The PDK used here is IHP SG13G2 with a modified .lib file: the timing, capacitance and power values were changed, while the .lef, .gds and wire RC files are unchanged. All results below are for the modified .lib, and differ from what the original PDK gives.

<file path="src/rtl/bus_ctrl.sv">
// bus_ctrl: single-word req/ack memory controller feeding the fetch/decode stage.
// Fetch reads return on cmdOut/cmdPush, data loads on rdData/rdValid, stores are silent.
// Optional feature macro: BUS_TIMEOUT_EN adds an ACCESS wait counter that aborts
// after TIMEOUT_CYCLES cycles without memAck and sets the sticky busErr flag.
module bus_ctrl #(
    parameter int unsigned TIMEOUT_CYCLES = 255
) (
    input  logic        clk,
    input  logic        nrst,
    input  logic [1:0]  sysMode,
    input  logic        nextRead,
    input  logic        nextWrite,
    input  logic [31:0] pc,
    input  logic [31:0] dataAddr,
    input  logic [31:0] wrData,
    input  logic        errClr,
    output logic [31:0] cmdOut,
    output logic        cmdPush,
    output logic [31:0] rdData,
    output logic        rdValid,
    output logic        busy,
    output logic [31:0] memAddr,
    output logic [31:0] memWdata,
    output logic        memReq,
    output logic        memWe,
    input  logic [31:0] memRdata,
    input  logic        memAck,
    output logic        protoErr,
    output logic        busErr
);

    typedef enum logic [1:0] {IDLE, ACCESS, DONE} state_t;
    typedef enum logic [1:0] {K_FETCH, K_LOAD, K_STORE} kind_t;

    state_t state, state_next;
    kind_t  kind, kind_next;

    logic start_store, start_fetch, start_load, start_any;
    logic proto_set, ack_hit, timeout_hit, finish;
    logic [31:0] capture_data;

    if (TIMEOUT_CYCLES < 1 || TIMEOUT_CYCLES > 255) begin : g_bad_timeout
        $error("bus_ctrl: TIMEOUT_CYCLES must be in 1..255");
    end

    // Request decode: a write wins over a simultaneous read; only legal modes start a transfer.
    assign start_store = (state == IDLE) && nextWrite && (sysMode == 2'b01);
    assign start_fetch = (state == IDLE) && nextRead && !nextWrite && (sysMode == 2'b10);
    assign start_load  = (state == IDLE) && nextRead && !nextWrite && (sysMode == 2'b01);
    assign start_any   = start_store || start_fetch || start_load;

    // Any strobe that does not cleanly start a transfer (busy, bad mode, read+write) is a protocol error.
    assign proto_set = (nextRead || nextWrite) && (!start_any || (nextRead && nextWrite));

    assign ack_hit = (state == ACCESS) && memAck;
    assign finish  = ack_hit || timeout_hit;

    // On timeout the read completes with zero, which the decoder treats as a harmless ADD r0.
    assign capture_data = ack_hit ? memRdata : 32'h0;

`ifdef BUS_TIMEOUT_EN
    localparam logic [7:0] LAST_WAIT = 8'(TIMEOUT_CYCLES - 1);
    logic [7:0] wait_cnt;

    assign timeout_hit = (state == ACCESS) && !memAck && (wait_cnt == LAST_WAIT);

    // Wait-cycle counter: restarts at 0 on every entry into ACCESS.
    always_ff @(posedge clk or negedge nrst) begin
        if (!nrst) begin
            wait_cnt <= '0;
        end else if (state != ACCESS) begin
            wait_cnt <= '0;
        end else if (!memAck) begin
            wait_cnt <= wait_cnt + 8'd1;
        end
    end

    // Sticky timeout flag; a new abort in the same cycle as errClr keeps it set.
    always_ff @(posedge clk or negedge nrst) begin
        if (!nrst) begin
            busErr <= 1'b0;
        end else if (timeout_hit) begin
            busErr <= 1'b1;
        end else if (errClr) begin
            busErr <= 1'b0;
        end
    end
`else
    assign timeout_hit = 1'b0;
    assign busErr      = 1'b0;
`endif

    // State and transaction-kind registers.
    always_ff @(posedge clk or negedge nrst) begin
        // NOTE: sequential state uses non-blocking (<=) so every flop samples pre-edge values.
        if (!nrst) begin
            state <= IDLE;
            kind  <= K_FETCH;
        end else begin
            state <= state_next;
            kind  <= kind_next;
        end
    end

    // Next-state logic: IDLE -> ACCESS on a legal strobe, ACCESS -> DONE on ack/abort, DONE -> IDLE.
    always_comb begin
        // NOTE: defaults first so no path leaves a variable unassigned (no latch).
        state_next = state;
        kind_next  = kind;
        case (state)
            IDLE: begin
                if (start_store) begin
                    state_next = ACCESS;
                    kind_next  = K_STORE;
                end else if (start_fetch) begin
                    state_next = ACCESS;
                    kind_next  = K_FETCH;
                end else if (start_load) begin
                    state_next = ACCESS;
                    kind_next  = K_LOAD;
                end
            end
            ACCESS:  if (finish) state_next = DONE;
            DONE:    state_next = IDLE;
            default: state_next = IDLE;
        endcase
    end

    // Address/data latch on accept, result capture on completion, sticky protocol flag.
    always_ff @(posedge clk or negedge nrst) begin
        if (!nrst) begin
            memAddr  <= '0;
            memWdata <= '0;
            cmdOut   <= '0;
            rdData   <= '0;
            protoErr <= 1'b0;
        end else begin
            if (start_store) begin
                memAddr  <= dataAddr;
                memWdata <= wrData;
            end else if (start_fetch) begin
                memAddr <= pc;
            end else if (start_load) begin
                memAddr <= dataAddr;
            end
            if (finish && kind == K_FETCH) cmdOut <= capture_data;
            if (finish && kind == K_LOAD)  rdData <= capture_data;
            if (proto_set) begin
                protoErr <= 1'b1;
            end else if (errClr) begin
                protoErr <= 1'b0;
            end
        end
    end

    // Handshake outputs decode directly from the registered state, so reset clears them at once.
    assign busy    = (state != IDLE);
    assign memReq  = (state == ACCESS);
    assign memWe   = memReq && (kind == K_STORE);
    assign cmdPush = (state == DONE) && (kind == K_FETCH);
    assign rdValid = (state == DONE) && (kind == K_LOAD);

endmodule

</file>
<file path="config.mk">
export PLATFORM = ihp-sg13g2
export DESIGN_NAME = bus_ctrl
export DESIGN_NICKNAME = d
export VERILOG_FILES = /design/src/rtl/bus_ctrl.sv
export SDC_FILE = /design/constraint.sdc
export NUM_CORES = 1
export LEC_CHECK = 0
export ABC_CLOCK_PERIOD_IN_PS = 1200
export BUFFER_PORTS_ARGS = -buffer_cell sg13g2_buf_2
export CORE_MARGIN = 17
export CORE_UTILIZATION = 30
export DETAILED_ROUTE_END_ITERATION = 8
export LIB_FILES = /design/modified/sg13g2_stdcell_typ_1p20V_25C.lib
export SYNTH_ARGS = -nofsm -noshare
export SYNTH_HDL_FRONTEND = slang
export SYNTH_SLANG_ARGS = --single-unit
</file>
<file path="constraint.sdc">
create_clock -name clk -period 1.2 [get_ports clk]
set_clock_uncertainty 0.2 [all_clocks]
set_input_delay 0.24 -clock clk [delete_from_list [all_inputs] [get_ports clk]]
set_output_delay 0.24 -clock clk [all_outputs]
set_load 0.01 [all_outputs]
</file>
<file path="ihp-sg13g2_excerpts/config.mk">
# From ihp-sg13g2/config.mk (excerpt)
# The design's config.mk overrides what is set with ?=.
export DONT_USE_CELLS += \
sg13g2_lgcp_1 \
sg13g2_sighold \
sg13g2_slgcp_1 \
sg13g2_dfrbp_2
export IO_PLACER_V ?= Metal2
export IO_PLACER_H ?= Metal3
export MIN_ROUTING_LAYER    ?= Metal2
export MAX_ROUTING_LAYER    ?= Metal5
</file>
<file path="ihp-sg13g2_excerpts/tech.lef">
# From ihp-sg13g2/lef/sg13g2_tech.lef (excerpt)
LAYER Metal2
  TYPE ROUTING ;
  DIRECTION VERTICAL ;
  PITCH 0.48 ;
  WIDTH 0.20 ;
END Metal2
LAYER Metal3
  TYPE ROUTING ;
  DIRECTION HORIZONTAL ;
  PITCH 0.42 ;
  WIDTH 0.20 ;
END Metal3
LAYER Metal4
  TYPE ROUTING ;
  DIRECTION VERTICAL ;
  PITCH 0.48 ;
  WIDTH 0.20 ;
END Metal4
LAYER Metal5
  TYPE ROUTING ;
  DIRECTION HORIZONTAL ;
  PITCH 0.42 ;
  WIDTH 0.20 ;
END Metal5
# From ihp-sg13g2/lef/sg13g2_stdcell.lef (excerpt)
SITE CoreSite
  CLASS CORE ;
  SIZE 0.48 BY 3.78 ;
END CoreSite
</file>
<file path="ihp-sg13g2_excerpts/setRC.tcl">
# From ihp-sg13g2/setRC.tcl (excerpt)
# kohm/um and pF/um, for estimates until the routed wires are extracted.
set_layer_rc -layer Metal2 -resistance 2.53519E-03 -capacitance 1.69121E-04
set_layer_rc -layer Metal3 -resistance 1.54329E-03 -capacitance 1.82832E-04
set_layer_rc -layer Metal4 -resistance 6.31424E-04 -capacitance 1.66454E-04
set_layer_rc -layer Metal5 -resistance 6.84051E-04 -capacitance 8.57431E-05
set_wire_rc -signal -resistance 2.07259E-03 -capacitance 1.73072E-04
set_wire_rc -clock -resistance 2.48603E-03 -capacitance 1.44812E-04
</file>
<file path="ihp-sg13g2_excerpts/modified/cells.lib">
/* modified .lib: these are not the original PDK's values */
/* Excerpt of the modified library that the flow read. Cells: for some kinds of gate, the type with
   the most instances after synthesis of the first run. It also covers part of the worst setup path
   after layout of the first run. Some of that path's arcs have their delay table, with only the
   index points near the path's slews and loads. The other tables are samples, cut to their first
   index points. Other cells, attributes and tables are omitted. */
/* /design/modified/sg13g2_stdcell_typ_1p20V_25C.lib (modified) */
library (sg13g2_stdcell_typ_1p20V_25C) {
  delay_model : table_lookup;
  capacitive_load_unit (1,pf);
  leakage_power_unit : "1pW";
  time_unit : "1ns";
  voltage_unit : "1V";
  nom_voltage : 1.2;
  power_lut_template (POWER_7x7ds1) {
    variable_1 : input_transition_time;
    variable_2 : total_output_net_capacitance;
  }
  lu_table_template (TIMING_DELAY_7x7ds1) {
    variable_1 : input_net_transition;
    variable_2 : total_output_net_capacitance;
  }
  power_lut_template (passive_POWER_7x1ds1) {
    variable_1 : input_transition_time;
  }
  cell (sg13g2_a221oi_1) {
    area : 14.5152;
    cell_leakage_power : 151.542;
    pin (Y) {
      direction : "output";
      function : "!((A1*A2)+(B1*B2)+C1)";
      max_capacitance : 0.3;
      timing () {
        related_pin : "A1";
        timing_sense : negative_unate;
        timing_type : combinational;
        cell_rise (TIMING_DELAY_7x7ds1) {
          index_1 ("0.0186, 0.0966");
          index_2 ("0.001, 0.0234");
          values ( \
            "0.0907715, 0.261248", \
            "0.114866, 0.28713" \
          );
        }
      }
      internal_power () {
        related_pin : "C1";
        rise_power (POWER_7x7ds1) {
          index_1 ("0.0186, 0.0966");
          index_2 ("0.001, 0.0234, 0.039");
          values ( \
            "0.00459082, 0.00497574, 0.00497702", \
            "0.00441432, 0.00468134, 0.00472395" \
          );
        }
      }
    }
    pin (A1) {
      direction : "input";
      capacitance : 0.00385652;
    }
    pin (A2) {
      direction : "input";
      capacitance : 0.00390321;
    }
    pin (B1) {
      direction : "input";
      capacitance : 0.00380189;
    }
    pin (B2) {
      direction : "input";
      capacitance : 0.00392677;
    }
    pin (C1) {
      direction : "input";
      capacitance : 0.00371267;
    }
  }
  cell (sg13g2_and2_1) {
    area : 9.072;
    cell_leakage_power : 137.61;
    pin (X) {
      direction : "output";
      function : "(A*B)";
      max_capacitance : 0.3;
      timing () {
        related_pin : "A";
        timing_sense : positive_unate;
        timing_type : combinational;
        cell_rise (TIMING_DELAY_7x7ds1) {
          index_1 ("0.0186, 0.0966");
          index_2 ("0.001, 0.0234");
          values ( \
            "0.0576788, 0.117521", \
            "0.0856839, 0.146373" \
          );
        }
      }
    }
    pin (A) {
      direction : "input";
      capacitance : 0.00340703;
    }
    pin (B) {
      direction : "input";
      capacitance : 0.0033984;
    }
  }
  cell (sg13g2_buf_1) {
    area : 7.2576;
    cell_leakage_power : 135.69;
    pin (X) {
      direction : "output";
      function : "A";
      max_capacitance : 0.3;
    }
    pin (A) {
      direction : "input";
      capacitance : 0.00294241;
    }
  }
  cell (sg13g2_buf_8) {
    area : 23.5872;
    pin (X) {
      direction : "output";
      function : "A";
      max_capacitance : 2.4;
      timing () {
        related_pin : "A";
        timing_sense : positive_unate;
        timing_type : combinational;
        cell_fall (TIMING_DELAY_7x7ds1) {
          index_1 ("0.0186, 0.0966");
          index_2 ("0.001, 0.1872, 0.312");
          values ( \
            "0.0611496, 0.124726, 0.159373", \
            "0.0971921, 0.161942, 0.196647" \
          );
        }
      }
    }
    pin (A) {
      direction : "input";
      capacitance : 0.0111355;
    }
  }
  cell (sg13g2_dfrbpq_1) {
    area : 48.9888;
    cell_leakage_power : 587.093;
    pin (Q) {
      direction : "output";
      function : "IQ";
      max_capacitance : 0.3;
    }
    pin (CLK) {
      direction : "input";
      capacitance : 0.00382216;
      internal_power () {
        rise_power (passive_POWER_7x1ds1) {
          index_1 ("0.0186, 0.0966");
          values ( \
            "0.0100526, 0.00970106" \
          );
        }
      }
    }
    pin (D) {
      direction : "input";
      capacitance : 0.00195908;
    }
    pin (RESET_B) {
      direction : "input";
      capacitance : 0.00701959;
    }
    ff (IQ,IQN) {
      clear : "RESET_B'";
      clocked_on : "CLK";
      next_state : "D";
    }
  }
  cell (sg13g2_dfrbpq_2) {
    area : 50.8032;
    pin (Q) {
      direction : "output";
      function : "IQ";
      max_capacitance : 0.6;
      timing () {
        related_pin : "CLK";
        timing_sense : non_unate;
        timing_type : rising_edge;
        cell_fall (TIMING_DELAY_7x7ds1) {
          index_1 ("0.0186, 0.0966");
          index_2 ("0.001, 0.0468");
          values ( \
            "0.125097, 0.171877", \
            "0.15328, 0.200006" \
          );
        }
      }
    }
    pin (CLK) {
      direction : "input";
      capacitance : 0.0038351;
    }
    pin (D) {
      direction : "input";
      capacitance : 0.00196413;
    }
    pin (RESET_B) {
      direction : "input";
      capacitance : 0.00708039;
    }
    ff (IQ,IQN) {
      clear : "RESET_B'";
      clocked_on : "CLK";
      next_state : "D";
    }
  }
  cell (sg13g2_inv_1) {
    area : 5.4432;
    cell_leakage_power : 76.2339;
    pin (Y) {
      direction : "output";
      function : "!(A)";
      max_capacitance : 0.3;
    }
    pin (A) {
      direction : "input";
      capacitance : 0.00338359;
    }
  }
  cell (sg13g2_inv_2) {
    area : 7.2576;
    pin (Y) {
      direction : "output";
      function : "!(A)";
      max_capacitance : 0.6;
      timing () {
        related_pin : "A";
        timing_sense : negative_unate;
        timing_type : combinational;
        cell_fall (TIMING_DELAY_7x7ds1) {
          index_1 ("0.0186, 0.0966");
          index_2 ("0.001, 0.0468");
          values ( \
            "0.0178219, 0.0738169", \
            "0.0352446, 0.120766" \
          );
        }
      }
    }
    pin (A) {
      direction : "input";
      capacitance : 0.00669636;
    }
  }
  cell (sg13g2_mux2_1) {
    area : 18.144;
    cell_leakage_power : 241.412;
    pin (X) {
      direction : "output";
      function : "(!S*A0)+(S*A1)";
      max_capacitance : 0.3;
      timing () {
        related_pin : "A0";
        timing_sense : positive_unate;
        timing_type : combinational;
        cell_rise (TIMING_DELAY_7x7ds1) {
          index_1 ("0.0186, 0.0966");
          index_2 ("0.001, 0.0234, 0.039");
          values ( \
            "0.0800954, 0.151691, 0.196694", \
            "0.1161, 0.188033, 0.233133" \
          );
        }
      }
      internal_power () {
        related_pin : "S";
        rise_power (POWER_7x7ds1) {
          index_1 ("0.0186, 0.0966, 0.174");
          index_2 ("0.001, 0.0234, 0.039");
          values ( \
            "0.00807833, 0.00841706, 0.00844153", \
            "0.00799703, 0.00831859, 0.00837057", \
            "0.00796926, 0.00822781, 0.00828263" \
          );
        }
      }
    }
    pin (A0) {
      direction : "input";
      capacitance : 0.00414302;
    }
    pin (A1) {
      direction : "input";
      capacitance : 0.00429807;
    }
    pin (S) {
      direction : "input";
      capacitance : 0.00752496;
    }
  }
  cell (sg13g2_nand2b_1) {
    area : 9.072;
    cell_leakage_power : 145.338;
    pin (Y) {
      direction : "output";
      function : "!(!A_N*B)";
      max_capacitance : 0.3;
      timing () {
        related_pin : "A_N";
        timing_sense : positive_unate;
        timing_type : combinational;
        cell_rise (TIMING_DELAY_7x7ds1) {
          index_1 ("0.0186, 0.0966, 0.174");
          index_2 ("0.001, 0.0234, 0.039");
          values ( \
            "0.0494854, 0.111685, 0.15303", \
            "0.081169, 0.143911, 0.185433", \
            "0.101151, 0.164467, 0.205924" \
          );
        }
      }
    }
    pin (A_N) {
      direction : "input";
      capacitance : 0.00331843;
    }
    pin (B) {
      direction : "input";
      capacitance : 0.00447755;
    }
  }
  cell (sg13g2_nor2_2) {
    area : 10.8864;
    pin (Y) {
      direction : "output";
      function : "!(A+B)";
      max_capacitance : 0.3;
      timing () {
        related_pin : "B";
        timing_sense : negative_unate;
        timing_type : combinational;
        cell_rise (TIMING_DELAY_7x7ds1) {
          index_1 ("0.0186, 0.0966, 0.174");
          index_2 ("0.001, 0.0234, 0.039");
          values ( \
            "0.0332352, 0.106269, 0.155123", \
            "0.0551958, 0.142569, 0.19252", \
            "0.0664962, 0.172926, 0.227295" \
          );
        }
      }
    }
    pin (A) {
      direction : "input";
      capacitance : 0.00748628;
    }
    pin (B) {
      direction : "input";
      capacitance : 0.00722957;
    }
  }
  cell (sg13g2_nor2b_1) {
    area : 9.072;
    cell_leakage_power : 78.1548;
    pin (Y) {
      direction : "output";
      function : "!(A+!B_N)";
      max_capacitance : 0.3;
    }
    pin (A) {
      direction : "input";
      capacitance : 0.00377129;
    }
    pin (B_N) {
      direction : "input";
      capacitance : 0.00292305;
    }
  }
  cell (sg13g2_o21ai_1) {
    area : 9.072;
    cell_leakage_power : 122.841;
    pin (Y) {
      direction : "output";
      function : "!((A1+A2)*B1)";
      max_capacitance : 0.3;
      timing () {
        related_pin : "A1";
        timing_sense : negative_unate;
        timing_type : combinational;
        cell_rise (TIMING_DELAY_7x7ds1) {
          index_1 ("0.0186, 0.0966");
          index_2 ("0.001, 0.0234");
          values ( \
            "0.0688467, 0.230336", \
            "0.0982087, 0.263713" \
          );
        }
      }
    }
    pin (A1) {
      direction : "input";
      capacitance : 0.00343898;
    }
    pin (A2) {
      direction : "input";
      capacitance : 0.00340741;
    }
    pin (B1) {
      direction : "input";
      capacitance : 0.00327382;
    }
  }
  cell (sg13g2_tielo) {
    area : 7.2576;
    cell_leakage_power : 46.2784;
    pin (L_LO) {
      direction : "output";
      function : "0";
    }
  }
}
</file>
The following results are with the modified .lib, not the original.
# Use of the excerpt's cells after synthesis of the first run
synth_cell_usage:
  columns: ["cell_type", "count", "area_um2"]
  rows:
  - ["dfrbpq_1", 133, 6515.5]
  - ["mux2_1", 92, 1669.2]
  - ["inv_1", 71, 386.5]
  - ["nor2b_1", 34, 308.4]
  - ["a221oi_1", 32, 464.5]
  - ["buf_1", 11, 79.8]
  - ["buf_8", 6, 141.5]
  - ["nand2b_1", 4, 36.3]
  - ["o21ai_1", 3, 27.2]
  - ["and2_1", 2, 18.1]
  - ["nor2_2", 1, 10.9]
  - ["tielo", 1, 7.3]
  - ["types not in the excerpt (14)", 28, 350.2]
  - ["total", 418, 10015.5]

# Cell delays on the worst setup path of the routed design of the first run
# Loads are pin plus wire capacitance. Wire resistance can move a delay away from a plain table lookup.
layout_path_start:
  path_kind: "flip-flop to output port"
  launch_clk_at_ns: 0.3883
layout_path_arcs:
  columns: ["cell_type", "arc", "edge_in_out", "input_wire_delay_ns", "in_slew_ns", "load_cap_pF", "cell_delay_ns", "t_out_ns"]
  rows:
  - ["dfrbpq_2", "CLK to Q", "rise to fall", 0.0000, 0.0279, 0.0160, 0.1438, 0.5320]
  - ["buf_8", "A to X", "fall to fall", 0.0001, 0.0281, 0.0136, 0.0698, 0.6020]
  - ["nor2_2", "B to Y", "fall to rise", 0.0001, 0.0203, 0.0144, 0.0775, 0.6796]
  - ["inv_2", "A to Y", "rise to fall", 0.0002, 0.0816, 0.0190, 0.0631, 0.7429]
  - ["buf_8", "A to X", "fall to fall", 0.0002, 0.0468, 0.0297, 0.0838, 0.8270]
  - ["buf_16", "A to X", "fall to fall", 0.0006, 0.0261, 0.0311, 0.0698, 0.8974]
  - ["buf_16", "A to X", "fall to fall", 0.0007, 0.0212, 0.0226, 0.0661, 0.9641]
  - ["buf_8", "A to X", "fall to fall", 0.0007, 0.0197, 0.0197, 0.0679, 1.0327]
layout_path_end:
  arrival_ns: 1.0334
  required_ns: 0.7600
  slack_ns: -0.2734

The following results are with the modified .lib, not the original.
==> results of run 1 <==
## flip-flops by register name (all words and copies together), names as in the netlist
signal and cells:
state 2, protoErr 1, cmdOut 32, kind 2
memAddr 32, memWdata 32, rdData 32
## cells in the final DEF, fill, tap and decap left out, drive strengths merged
cell and count:
dlygate4sd3 131, o21ai 3, a221oi 32, tielo 1, a21oi 2, nor2b 35, buf 433, nor4 1
a21o 1, mux2 96, and3 1, nand2b 4, inv 71, and2 2, nor3 8, nor2 4
nand3 1, dfrbpq 133, nand2 2
## worst register-to-register path, stage by stage, from the launching register on
cell	delay, ns
dfrbpq_2	0.14
buf_8	0.07
nor2_2	0.08
inv_2	0.06
buf_8	0.08
buf_16	0.07
buf_16	0.07
buf_1	0.10
buf_16	0.09
buf_16	0.07
nor3_2	0.12
nor2_1	0.07
nor3_1	0.11
## routing by layer
metal	track usage	vias up	share of wire
Metal5	0	-	0
Metal1	-	2609	-
Metal2	0.200	2378	0.52
Metal4	0.00410	0	0.045
Metal3	0.130	142	0.44
## cell families after synthesis
kind of cell / share of synthesized area
other cells: 0.000725
compound gates: 0.0522
mux: 0.175
simple gates: 0.0560
flops: 0.651
buf+inv: 0.0659
## what timing repair did
action,in CTS,in global routing
hold buffers,131,0
setup buffers,18,7
pin swaps,11,10
hold endpoints to repair,131,0
gates resized for setup,78,36
endpoints found under the setup margin,125,135
## worst max-delay path by stage
stage | endpoint | depth (start not counted) | slack [ns] | startpoint
5_1_grt | busy | 7 | -0.33 | state[0]
2_1_floorplan | cmdOut[10] | 5 | -0.16 | state[0]
3_5_place_dp | memAddr[22] | 8 | -0.18 | sysMode[1]
4_1_cts | busy | 7 | -0.28 | state[0]
6_report | busy | 7 | -0.27 | state[0]
3_3_place_gp | memWdata[2] | 6 | -0.16 | sysMode[1]
## power groups by stage
stage	Clock (mW)	Sequential, mW	Combinational, mW
detailed placement	0	8.29	3.40
global placement	0	8.29	3.36
CTS	5.87	8.28	3.90
global route	6.10	8.43	4.34
finish	5.82	8.29	4.09
floorplan	0	8.46	1.16
## layout make-up
class,instances,area (um2)
fillers,1555,14200
flip-flops and latches,133,6520
inverters,71,388
repair buffers,510,6760
multi-input cells,192,2960
clock buffers,54,1550
tie cells,1,7.26
## per-stage QoR
stage	hold slack, ns	setup WS (ns)	TNS, ns	util	area [um2]
after global routing	0.0184	-0.330	-25.85	0.561	18200
final	0.0249	-0.273	-16.53	0.561	18200
after floorplan	0.0397	-0.157	-9.69	-	10100
after global placement	0.0382	-0.161	-12.15	0.412	13300
after CTS	0.000266	-0.278	-14.82	0.551	17900
after detailed placement	0.0426	-0.180	-14.37	0.412	13300
==> impl_metrics.tcl, run 1 <==
set metrics [dict create \
    outcome "complete, but fails checks" \
    violations "max-fanout violations, negative setup slack" \
    cts_made_buffers 49 \
    r2r_cells 12 \
    path_max_fanout 2 \
    p_sw_frac 0.247 \
    clockBufferDepth 3 \
    critical_path.cell_chain "buf_8 -> nor2_2 -> inv_2 -> buf_8 -> buf_16 -> buf_16 -> buf_8" \
    cts.sinks 133 \
    period_share 1.23 \
    ys_types 26 \
    cts.reportedPaths.clkPinSlew_ns 0.03 \
    cp_top_family "buffers and inverters" \
    die_h_um 217 \
    n_antenna_cell 0 \
    slew-limit-headroom 0.888 \
    metal3_length_mm 12.9 \
    synth_ff_type "dfrbpq_1" \
    place_inst 752 \
    grt_usage 0.0813 \
    vias 5129 \
    min_to "state[1]" \
    startpoint_type "flop" \
    die_width_um 217 \
    tightestPinTransition_ns 0.282 \
    p_seq_frac 0.455 \
    layout_min_cycle_time_ns 1.47 \
    clk_latency_ns 0.39 \
    yosysTopAreaCellShare 0.651 \
    clkPwrFrac 0.320 \
    wl_metal2_mm 15.3 \
    yosysMostFrequentCell "dfrbpq_1" \
    fin_cells 961 \
    die-area_um2 47000 \
    critical_path_required_ns 0.76 \
    drt_pre_antenna_iters 4 \
    cp_num_buf_inv 6 \
    setup_slack_ns -0.273 \
    rsz0062_at_grt "true" \
    crit_top_cell "buf_8" \
    drive_gt1_frac 0.471 \
    dr_wl_metal4_mm 1.34 \
    min_from "memAck" \
    initial_core_util 0.309 \
    syn_area_per_cell_um2 24.0 \
    ys_warn_count 1 \
    critPathKind "reg2out" \
    globalplace.congestion 0.593 \
    n_tap_cell 0 \
    min_path_cells 6 \
    fmax_mhz 679 \
    ys_seq_area_frac 0.651 \
    synth.net_count 554 \
    power_frac_comb 0.225 \
    switchingPower_mw 4.50 \
    root_buffer "buf_8" \
    pin_count 271 \
    post_drt_wl_per_cell_um 30.7 \
    io_buffers 269 \
    synthToLayoutAreaGrowth_pct 81.6 \
    detail_route.drc_violations 0 \
    grt_pass1_wl_mm 43.4 \
    cpPeakStageDelay_ns 0.14 \
    slowest_stage "dfrbpq_2" \
    p_per_area_nw_per_um2 1000 \
    cts_tree "built" \
    r2r_end "kind[0]" \
    initialDrtViolationCount 227 \
    synth_area_leaders "dfrbpq_1, mux2_1, a221oi_1, inv_1, nor2b_1" \
    r2r_start "state[0]" \
    max-vdd-ir-drop_mv 9.60 \
    power.leakage_nw 1020 \
    hold_viol 0 \
    dp_hpwl_mm 19.6 \
    ys_seq_elements 133 \
    finalSetupViolCount 136 \
    cp_data_arrival_time_ns 1.03 \
    synthesis.area_um2 10000 \
    grt_pass1_vias 5665 \
    syn_inst 418 \
    drv_cap 0 \
    antenna_left 0 \
    htreeDepth 5 \
    vias_per_cell 5.34 \
    rows 47 \
    gr-total-overflow 0 \
    endpoint_kind "output port" \
    grt_max_degree 17 \
    reg2reg_setup_slack_ns -0.24 \
    drv_fanout 1 \
    min_path_type "in2reg" \
    finalPower_mw 18.2 \
    core_area_um2 32400 \
    antenna_found_initial 0 \
    finalWirelength_mm 29.5 \
    slew_violations 0 \
    synth_top_cell_by_area "dfrbpq_1" \
    synth_commonest_cells "dfrbpq_1, mux2_1, inv_1" \
    final_nets 1094 \
    p_int_mw 13.7 \
]
Power figures use the tool's default switching activity.
==> run 2: changes to the inputs <==
Settings changed: ABC_CLOCK_PERIOD_IN_PS 1200 to 1800.
Clock period 1.2 ns to 1.8 ns, I/O delays scaled along.
The following results are with the modified .lib, not the original.
==> impl_metrics.tcl, run 2 (synthesized netlist as in run 1, its figures left out) <==
set metrics [dict create \
    outcome "complete, but fails checks" \
    violations "max-fanout violations" \
    startpoint_type "flop" \
    cts.sinks 133 \
    synthToLayoutAreaGrowth_pct 63.5 \
    drv_cap 0 \
    n_antenna_cell 0 \
    max-vdd-ir-drop_mv 6.57 \
    grt_max_degree 17 \
    grt_pass1_vias 5294 \
    grt_usage 0.0773 \
    fillers 1669 \
    io_buffers 269 \
    post_drt_wl_per_cell_um 30.4 \
    gr-total-overflow 0 \
    grt_pass1_wl_mm 40.8 \
    die_h_um 217 \
    path_max_fanout 8 \
    final_cell_mix "buf_2, dfrbpq_1, dlygate4sd3_1, mux2_1, inv_1" \
    cts_tree "built" \
    power.leakage_nw 1040 \
    vias_per_cell 5.26 \
    clk_latency_ns 0.39 \
    vias 4789 \
    root_buffer "buf_8" \
    wl_metal2_mm 14.7 \
    metal3_length_mm 12.5 \
    cp_data_arrival_time_ns 1.78 \
    drive_gt1_frac 0.391 \
    die_width_um 217 \
    period_share 0.932 \
    die-area_um2 47000 \
    whs_ns 0.0475 \
    critPathKind "reg2reg" \
    p_per_area_nw_per_um2 731 \
    dr_wl_metal4_um 416 \
    rsz0062_at_grt "false" \
    finalWirelength_mm 27.6 \
    pin_count 271 \
    endpoint_kind "flop" \
    cts_made_buffers 49 \
    n_tap_cell 0 \
    layout_min_cycle_time_ns 1.68 \
    rows 47 \
    tns_ns 0 \
    dp_hpwl_mm 19.4 \
    final_common_cell "buf_2" \
    initial_core_util 0.309 \
    tightestPinTransition_ns 0.291 \
    detail_route.drc_violations 0 \
    core_area_um2 32400 \
    cts.reportedPaths.clkPinSlew_ns 0.03 \
    finalSetupViolCount 0 \
    critical_path_required_ns 1.90 \
    fmax_mhz 596 \
    antenna_left 0 \
    initialDrtViolationCount 196 \
    slew-limit-headroom 0.884 \
    hold_viol 0 \
    stdcell_area_um2 16400 \
    slew_violations 0 \
    final_nets 1043 \
    fin_cells 910 \
    globalplace.congestion 0.598 \
    dpl_cell_area_um2 12700 \
    min_path_type "in2reg" \
    htreeDepth 5 \
    clockBufferDepth 3 \
    place_inst 725 \
    drt_pre_antenna_iters 4 \
    antenna_found_initial 0 \
    drv_fanout 1 \
]
## run 2: area by class of cell
cell class	count	area [um2]	share of cell area
Sequential cell	133	6520	0.398
Tie cell	1	7.26	0.000443
Clock buffer	54	1550	0.0946
Inverter	71	388	0.0237
Multi-Input combinational cell	192	2830	0.173
Timing Repair Buffer	459	5080	0.310
## run 2: path summary, 6_finish.rpt
kind	from	end	slack [ns]	cells past startpoint
worst max register to register	state[1]	memAddr[1]	0.12	8
worst max-delay path	state[1]	memAddr[1]	0.12	8
worst min-delay path	sysMode[1]	kind[0]	0.05	4
max in group asynchronous	nrst	cmdOut[3]	0.83	3
worst min register to register	protoErr	protoErr	0.06	2
min in group asynchronous	nrst	rdData[2]	0.13	2
## run 2: critical path: stages, from the launching register on
cell	delay, ns
dfrbpq_1	0.15
nor2_2	0.11
inv_2	0.11
nor3_2	0.15
buf_4	0.15
buf_2	0.12
nor2b_1	0.14
a221oi_1	0.05
dlygate4sd3_1	0.40
## run 2: power breakdown
part           switching, mW  internal [mW]  total (mW)
clock                   1.33           2.53        3.87
sequential             0.497           5.03        5.52
combinational           1.10           1.48        2.58
## run 2: per-layer routing
| layer | global-route usage | share of wire | vias to the layer above |
|---|---|---|---|
| Metal1 | - | - | 2505 |
| Metal3 | 0.126 | 0.45 | 80 |
| Metal2 | 0.190 | 0.53 | 2204 |
| Metal4 | 0.000560 | 0.015 | 0 |
| Metal5 | 0 | 0 | - |
## run 2: repair_timing
action                                  CTS  global route
endpoints found under the setup margin    0            25
resized for setup                         0             5
hold buffers                            131             0
setup buffers                             0             0
endpoints found under the hold margin   132             0
## run 2: per-stage QoR
stage / total power, mW / util / setup WS, ns
2_1_floorplan: 6.40 / - / 0.408
3_3_place_gp: 7.70 / 0.391 / 0.174
3_5_place_dp: 7.71 / 0.391 / 0.166
4_1_cts: 12.0 / 0.505 / 0.0131
5_1_grt: 12.4 / 0.505 / 0.00650
6_report: 12.0 / 0.505 / 0.123
==> run 3: changes to the inputs <==
Settings changed: ABC_AREA set to 1, CORE_MARGIN 17 to 24.
The following results are with the modified .lib, not the original.
==> impl_metrics.tcl, run 3 <==
set metrics [dict create \
    outcome "complete, but fails checks" \
    violations "max-fanout violations" \
    hold_viol 0 \
    n_antenna_cell 0 \
    globalplace.congestion 0.590 \
    syn_area_per_cell_um2 19.2 \
    cts.sinks 133 \
    synth.net_count 669 \
    ys_seq_elements 133 \
    synth_xor_area_frac 0 \
    final_common_cell "buf_2" \
    synthSimpleGateAreaFrac 0.117 \
    p_per_area_nw_per_um2 724 \
    grt_pass1_wl_mm 45.2 \
    synth_ff_type "dfrbpq_1" \
    setup_slack_ns 0.00674 \
    detail_route.drc_violations 0 \
    synth-compound-area-share 0.117 \
    rsz0062_at_grt "false" \
    vias_per_cell 5.26 \
    drt_pre_antenna_iters 4 \
    slew_violations 0 \
    ys_types 17 \
    critical_path_required_ns 1.92 \
    ys_seq_area_frac 0.638 \
    vias 5515 \
    grt_max_degree 17 \
    synthToLayoutAreaGrowth_pct 63.3 \
    synth_top_cell_by_area "dfrbpq_1" \
    path_max_fanout 8 \
    grt_usage 0.0762 \
    pin_count 271 \
    rows 48 \
    die_width_um 232 \
    synth_commonest_cells "dfrbpq_1, nor2_1, a21oi_1" \
    clockBufferDepth 3 \
    tightestPinTransition_ns 0.313 \
    htreeDepth 5 \
    post_drt_wl_per_cell_um 30.1 \
    fmax_mhz 558 \
    min_path_type "in2reg" \
    drive_gt1_frac 0.327 \
    root_buffer "buf_8" \
    cp_data_arrival_time_ns 1.91 \
    critPathKind "in2reg" \
    gr-total-overflow 0 \
    ys_warn_count 1 \
    dp_hpwl_mm 22.6 \
    antenna_left 0 \
    io_buffers 269 \
    final_nets 1181 \
    synth_comb_area_leader "compound AO/OA/AOI/OAI gates" \
    cts_tree "built" \
    syn_inst 533 \
    die-area_um2 54000 \
    clk_latency_ns 0.41 \
    drv_cap 0 \
    synth_area_leaders "dfrbpq_1, a21oi_1, nor2_1, mux2_1, o21ai_1" \
    slew-limit-headroom 0.875 \
    power.leakage_nw 1070 \
    antenna_found_initial 0 \
    die_h_um 232 \
    final_cell_mix "buf_2, dfrbpq_1, dlygate4sd3_1, nor2_1, a21oi_1" \
    max-vdd-ir-drop_mv 5.64 \
    place_ws_ns 0.163 \
    grt_pass1_vias 5879 \
    layout_min_cycle_time_ns 1.79 \
    cts.reportedPaths.clkPinSlew_ns 0.03 \
    drv_fanout 1 \
    period_share 0.996 \
    tns_ns 0 \
    yosysMostFrequentCell "dfrbpq_1" \
    cts_made_buffers 49 \
    finalWirelength_mm 31.5 \
    startpoint_type "primary input" \
    core_area_um2 33400 \
    finalPower_mw 12.1 \
    fillers 1823 \
    initial_core_util 0.305 \
    n_tap_cell 0 \
    synth_mux_area_frac 0.0569 \
    synthesis.area_um2 10200 \
    finalSetupViolCount 0 \
    yosysTopAreaCellShare 0.638 \
    initialDrtViolationCount 297 \
    endpoint_kind "flop" \
]
run 3: changes by cell type after synthesis, sizes merged, moves of 3 or more:
cell | before | now
nand2b | 4 | 32
nor3 | 8 | 3
a21oi | 2 | 88
inv | 71 | 50
nor2 | 4 | 95
nand2 | 2 | 5
buf | 21 | 35
nor2b | 35 | 1
mux2 | 96 | 32
nand3 | 1 | 14
a221oi | 32 | 0
o21ai | 3 | 44
run 3: final timing paths:
kind                       startpoint           to  slack (ns)  cells after the start
setup reg to reg             state[0]   memAddr[9]        0.22                      8
setup / recovery             nextRead   memAddr[9]       0.007                     11
max in group asynchronous        nrst    rdData[7]        0.32                      5
hold / removal                 pc[27]  memAddr[27]        0.03                      3
hold reg to reg            rdData[31]   rdData[31]        0.05                      2
min in group asynchronous        nrst  memAddr[29]        0.38                      2
run 3: per-stage QoR:
| stage | util | hold slack [ns] | std cells | cell area, um2 |
|---|---|---|---|---|
| global route | 0.498 | 0.0528 | 1048 | 16700 |
| finish | 0.498 | 0.0302 | 1048 | 16700 |
| detailed placement | 0.386 | 0.0467 | 854 | 12900 |
| CTS | 0.493 | 0.00648 | 1033 | 16500 |
| floorplan | - | 0.0513 | 533 | 10200 |
| global placement | 0.385 | 0.0433 | 853 | 12900 |
run 3: cell families (layout without fill, tap and decap cells):
| kind of cell | Yosys count | in the layout |
|---|---|---|
| simple gates | 150 | 150 |
| other cells | 1 | 1 |
| compound gates | 132 | 132 |
| mux | 32 | 32 |
| buf+inv | 85 | 600 |
| flops | 133 | 133 |
run 3: final cells by class:
type	count	area, um2	share of cell area
inverter	50	274	0.0164
clock buffer	54	1550	0.0929
multi-input combinational	314	2980	0.179
sequential	133	6520	0.391
timing repair buffer	496	5350	0.321
tie	1	7.26	0.000435
run 3: what timing repair did:
item	in CTS	in global routing
gates resized for setup	0	3
setup buffers	0	8
endpoints found under the hold margin	129	7
hold buffers	125	7
endpoints found under the setup margin	0	3
run 3: power by group:
part	internal (mW)	switching, mW	total, mW
logic	1.24	1.38	2.63
clock network	2.54	1.34	3.88
registers	5.09	0.481	5.57
run 3: critical path: stages:
cell and delay (ns):
dlygate4sd3_1 0.35, buf_2 0.09, inv_1 0.04, nor2_1 0.11, nand3_1 0.12, buf_4 0.12, buf_1 0.15, nand2b_1 0.07
o21ai_1 0.05, dlygate4sd3_1 0.38, a21oi_1 0.07
run 3: routing by layer:
layer   routed length (um)  GRT usage
Metal3               14400      0.127
Metal4                1010    0.00225
Metal2               16000      0.182
Metal5                   0          0
